<file path="src/rtl/seqdet_pkg.sv">
// Shared helpers for the serial pattern detector: state width and KMP next-state rule.
// Latency: none (elaboration-time constant functions only).
// Backpressure: none.
package seqdet_pkg;

    localparam int         DEF_LEN     = 4;
    localparam logic [3:0] DEF_PATTERN = 4'b1011;

    function automatic int state_w(input int len);
        return (len < 1) ? 1 : $clog2(len + 1);
    endfunction

    // Pattern bit i in arrival order lives at pattern[len-1-i].
    // The candidate string is the first k pattern bits followed by b; the result
    // is the longest pattern prefix (capped at len) that is a suffix of it.
    function automatic int next_state(input int k, input logic b,
                                      input logic [15:0] pattern,
                                      input int len, input bit overlap);
        int   best;
        int   pos;
        logic match;
        logic sb;
        best = 0;
        if (k < 0 || k > len) begin
            best = 0;
        end else if (k == len && !overlap) begin
            best = (b == pattern[len-1]) ? 1 : 0;
        end else begin
            for (int j = 1; j <= len; j++) begin
                if (j <= k + 1) begin
                    match = 1'b1;
                    for (int t = 0; t < j; t++) begin
                        pos = k + 1 - j + t;
                        sb  = (pos < k) ? pattern[len-1-pos] : b;
                        if (sb != pattern[len-1-t]) match = 1'b0;
                    end
                    if (match) best = j;
                end
            end
        end
        return best;
    endfunction

endpackage

</file>
<file path="src/rtl/sequence_detector.sv">
// Serial sync-word detector: y flags when the last LEN bits of x equal PATTERN.
// Latency: y rises on the edge that samples the final pattern bit (registered, no x->y path).
// Backpressure: none; one bit consumed every clock.
module sequence_detector
    import seqdet_pkg::*;
#(
    parameter int             LEN     = DEF_LEN,
    parameter logic [LEN-1:0] PATTERN = DEF_PATTERN,
    parameter bit             OVERLAP = 1'b1
) (
    input  logic clk,
    input  logic reset,
    input  logic x,
    output logic y
);

    localparam int          SW    = state_w(LEN);
    localparam int          NS    = 1 << SW;
    localparam logic [15:0] PAT16 = 16'(PATTERN);

    typedef logic [SW-1:0] state_t;

    localparam state_t S_FULL = state_t'(LEN);

    state_t state;
    state_t nxt;
    state_t tbl0 [NS];
    state_t tbl1 [NS];

    // Unused encodings above S_FULL come out of next_state as 0, so they recover to S0.
    for (genvar k = 0; k < NS; k++) begin : g_tbl
        localparam int N0 = next_state(k, 1'b0, PAT16, LEN, OVERLAP);
        localparam int N1 = next_state(k, 1'b1, PAT16, LEN, OVERLAP);
        assign tbl0[k] = state_t'(N0);
        assign tbl1[k] = state_t'(N1);
    end

    always_comb begin
        nxt = x ? tbl1[state] : tbl0[state];
    end

    always_ff @(posedge clk) begin
        if (reset) begin
            state <= '0;
            y     <= 1'b0;
        end else begin
            state <= nxt;
            y     <= (nxt == S_FULL);
        end
    end

endmodule

</file>
<file path="config.mk">
export PLATFORM = ihp-sg13g2
export DESIGN_NAME = sequence_detector
export DESIGN_NICKNAME = d
export VERILOG_FILES = /design/src/rtl/seqdet_pkg.sv /design/src/rtl/sequence_detector.sv
export SDC_FILE = /design/constraint.sdc
export NUM_CORES = 1
export LEC_CHECK = 0
export BUFFER_PORTS_ARGS = -buffer_cell sg13g2_buf_2
export CELL_PAD_IN_SITES_DETAIL_PLACEMENT = 1
export CELL_PAD_IN_SITES_GLOBAL_PLACEMENT = 1
export CORE_AREA = 25 25 88 91
export CTS_CLUSTER_DIAMETER = 200
export DETAILED_ROUTE_END_ITERATION = 8
export DIE_AREA = 0 0 113 116
export GPL_ROUTABILITY_DRIVEN = 0
export PLACE_DENSITY_LB_ADDON = 0.1
export SETUP_SLACK_MARGIN = 0.1
export SYNTH_ARGS = -nofsm -noshare
export SYNTH_HDL_FRONTEND = slang
export SYNTH_SLANG_ARGS = --single-unit
</file>
<file path="constraint.sdc">
create_clock -name clk -period 1.1 [get_ports clk]
set_clock_uncertainty 0.15 [all_clocks]
set_input_delay 0.165 -clock clk [delete_from_list [all_inputs] [get_ports clk]]
set_output_delay 0.165 -clock clk [all_outputs]
set_load 0.02 [all_outputs]
</file>
# Word level (Yosys, flattened, before mapping)
# Memories as Yosys holds them, arrays and structs flattened.
# Cells that the tools add are included.
# Widths: inputs -> output; s select.
[classes] bitwise=1 muxes=5 n_eq_ne=1 magnitude_cmp=1
[ops] operator="$mux 3" count=5
[ops] operator="$ge 4x4->1 const B" count=1
[ops] operator="$not 3->4" count=1
[ops] operator="$eq 3x3->1 const B" count=1
[totals] memories=2 word_cells=12 output_inout_bits=1 register_bits=4 inputBits=3 romBits=48
[mem_list] name="(no name shown)" depth=8 width=3 read_ports=1 rd_ports_with_merged_regs=0 write_ports=0 line="sequence_detector.sv:39" text="nxt = x ? tbl1[state] : tbl0[state];"
[mem_list] name="(no name shown)" depth=8 width=3 read_ports=1 rd_ports_with_merged_regs=0 write_ports=0 line="sequence_detector.sv:39"

# Logic depth before layout (Yosys ltp)
[depth] depth_word=6 depth_mapped=3 ltp_nobuf=3

# Worst setup path before layout
# No wires, ideal clock.
[synth_timing] kind="reg2reg" startpoint="register state[2]" endpoint="register state[1]" required_ns=0.827 slack_ns=0.357 arrival_time_ns=0.470 n_path_buf=0 path_stages_with_launch=4 setup_time_ns=0.123 cell_sequence="dfrbpq_1 > nor2_1 > a22oi_1 > a21oi_1"
[synth_via] elab_chain_len=5 elab_cells_between_ends=8 classes_between="mux: 5; bitwise: 1; memory: 2"
[synth_lines] element="from (decl)" line="sequence_detector.sv:25" text="state_t state;"
[synth_lines] element="from (signal assigned)" line="sequence_detector.sv:47" text="state <= nxt;"
[synth_lines] element="$not 3->4 (implied by the code) *" line="sequence_detector.sv:39"
[synth_lines] element="$mem_v2 8x3"
[synth_lines] element="$mux 3 (implied by the code) (2 in series)" line="sequence_detector.sv:39"
[synth_lines] element="$mux 3 *" line="sequence_detector.sv:39"
# Every way passes the cells marked *; elsewhere a longest branch is shown, timed or not. The select of a mux whose other input is x is not followed.
# A chain may end at the register's enable or synchronous reset.

==> flow_summary.yaml <==
cts:
  clock_latency_ps: 140
  h-tree-depth: 1
  clk_pin_slew_worst_paths_ps: 30
  cts_tree: "built"
  clock_sinks: 3
  numCtsBuffers: 3
  clk_path_buf_depth: 2
  postCtsSetupBuffers: 0
  clockRootBuffer: "buf_2"
grt:
  grt_pass1_vias: 135
  grt_antenna_before_repair: 0
  grt_util_all_layers_pct: 0.8454
  grt_start_max_net_pins: 8
  grt_pass1_wl_um: 900
  grt_overflow: 0
logic_synthesis:
  synthTopCellsByArea: "dfrbpq_1 53%, nor2_1 7.9%, a21oi_1 6.6%, a21o_1 4.6%, nand3b_1 4.6%"
  synthesis.area_um2: 275.8
  syn_inst: 17
  yosys.area.top_type: "dfrbpq_1"
  syn_avg_cell_area_um2: 16.22
  yosysSeqAreaShare_pct: 53.30
  synth_top_area_share_pct: 53.30
  ys_warn_count: 1
  ys_ff_latch: 3
  synth_cell_types: 12
die:
  io_pins: 4
  start_util_pct: 6.878
  die_area_mm2: 0.01311
  die_y_um: 116
  die_w_um: 113
  coreArea_mm2: 0.004010
  n_tap_cell: 0
  rows: 17
sta:
  drv_fanout: 0
  whs_ps: 85.31
  finalWorstSetupSlack_ps: 141.5
  max_freq_mhz: 1043
  fin_crit_ps: 958.5
  tightest_slew_ps: 116.6
  post-route-period-util_pct: 87.14
  finalMaxSlewViolations: 0
  fin_setup_tns_ps: 0
  hold_violations: 0
  rsz0062_at_grt: "no"
  maxSlewHeadroom_pct: 95.35
  setup_viol: 0
finish:
  top_register: "state"
  layout_common_cells: "6 x buf_2, 3 x nor2_1, 3 x dfrbpq_1, 3 x tiehi, 2 x a21oi_1"
  largest_reg_flops: 3
  final_common_cell: "buf_2"
  fin_area_um2: 366.5
  final_nets: 31
  drive_gt1_share_pct: 25.93
  syn_to_final_growth_pct: 32.89
  largest_registers: "state x3"
  n_antenna_cell: 0
routing:
  dr_total_vias: 131
  drtPass1Iterations: 2
  drc_errors: 0
  wl_um: 587
  drt_iter0_drc: 6
  avgRoutedWirePerCell_um: 21.74
  avgViaCountPerCell: 4.852
  final_antenna_net_count: 0
pwr:
  leakage_nw: 224.2
  vdd.ir_drop.worst_mv: 1.287
  powerDensity_mw_per_mm2: 708.9
place:
  io_buffers: 3
  hpwl_um: 485.8
  dpl_cell_area_um2: 317.5
  preCtsSetupSlack_ps: 331.2
run:
  cap_violations: 0
worst_hold_path:
  hold_depth: 3
  hold_start: "x"
  worstHoldPathType: "input pin to flip-flop"
  holdPathEnd: "state[0]"
status:
  outcome: "finished clean"
setup_path:
  worst_r2r_endpoint: "state[1]"
  ff2ff_path_depth: 3
  critPathCaptureType: "flip-flop"
  path_max_fanout: 2
  slowest_stage: "dlygate4sd3_1"
  r2r_start: "state[2]"
  crit_chain: "dlygate4sd3_1, buf_2, nand2b_1, nor3_1"
  worstPathRequired_ps: 960
  critPathArrivalTime_ps: 820
  r2r_slack_ps: 350
  startpoint_type: "input pin"
  path_class: "input pin to flip-flop"
  worst_path_largest_cell_delay_ps: 360
## worst max-delay path: cells and delay by family
family	cells	cell delay [ps]
buf+inv	2	440
simple gates	2	210
## where the power goes
part	switching, mW	internal, mW	total (mW)
Combinational	0.00614	0.00839	0.0145
Sequential	0.00241	0.151	0.154
Clock	0.0354	0.0558	0.0915
Total	0.0440	0.216	0.260
## Yosys cell counts, drive strengths merged
cell,number
and2,1
nor2,3
nand2,1
or2,1
nor3,1
a22oi,1
a21o,1
a21oi,2
dfrbpq,3
nand2b,1
tiehi,1
nand3b,1
## cells by family after synthesis
| group | after synthesis | synth area share [%] |
|---|---|---|
| AO/OA/AOI/OAI | 4 | 15.12 |
| AND/OR/NAND/NOR | 9 | 28.95 |
| other | 1 | 2.632 |
| flip-flops | 3 | 53.30 |
## worst max path at each step
stage,to,slack [ps],from
after detailed placement,state[1],330,x
after global placement,state[1],340,x
after floorplan,state[1],360,state[2]
after global routing,state[2],120,reset
final,state[2],140,reset
after CTS,state[2],140,reset
## cell type report
cell class | count | area, um2
fillers | 323 | 3643
flip-flops and latches | 3 | 147.0
multi-input cells | 13 | 121.6
repair buffers | 4 | 43.55
clock buffers | 3 | 27.22
tie cells | 3 | 21.77
clock inverters | 1 | 5.443
## stage by stage
step                      cells  util (%)  total power [mW]
final                        27     9.140            0.2598
after global routing         27     9.140            0.2796
after global placement       22     7.919            0.1672
after CTS                    27     9.140            0.2630
after detailed placement     22     7.919            0.1675
after floorplan              19         -            0.1621
## repair_timing
action,4_1_cts,5_1_grt
endpoints found under the hold margin,1,0
hold buffers,1,0
gates resized for setup,0,0
## layer usage
layer / part of all wire (%) / GRT usage (%) / vias to the layer above / wire (um)
Metal5: 0 / 0 / - / 0
Metal4: 0 / 0 / 0 / 0
Metal3: 32 / 0.7839 / 0 / 188
Metal2: 68 / 2.813 / 55 / 399
Metal1: - / - / 76 / -
Power figures use the tool's default switching activity.
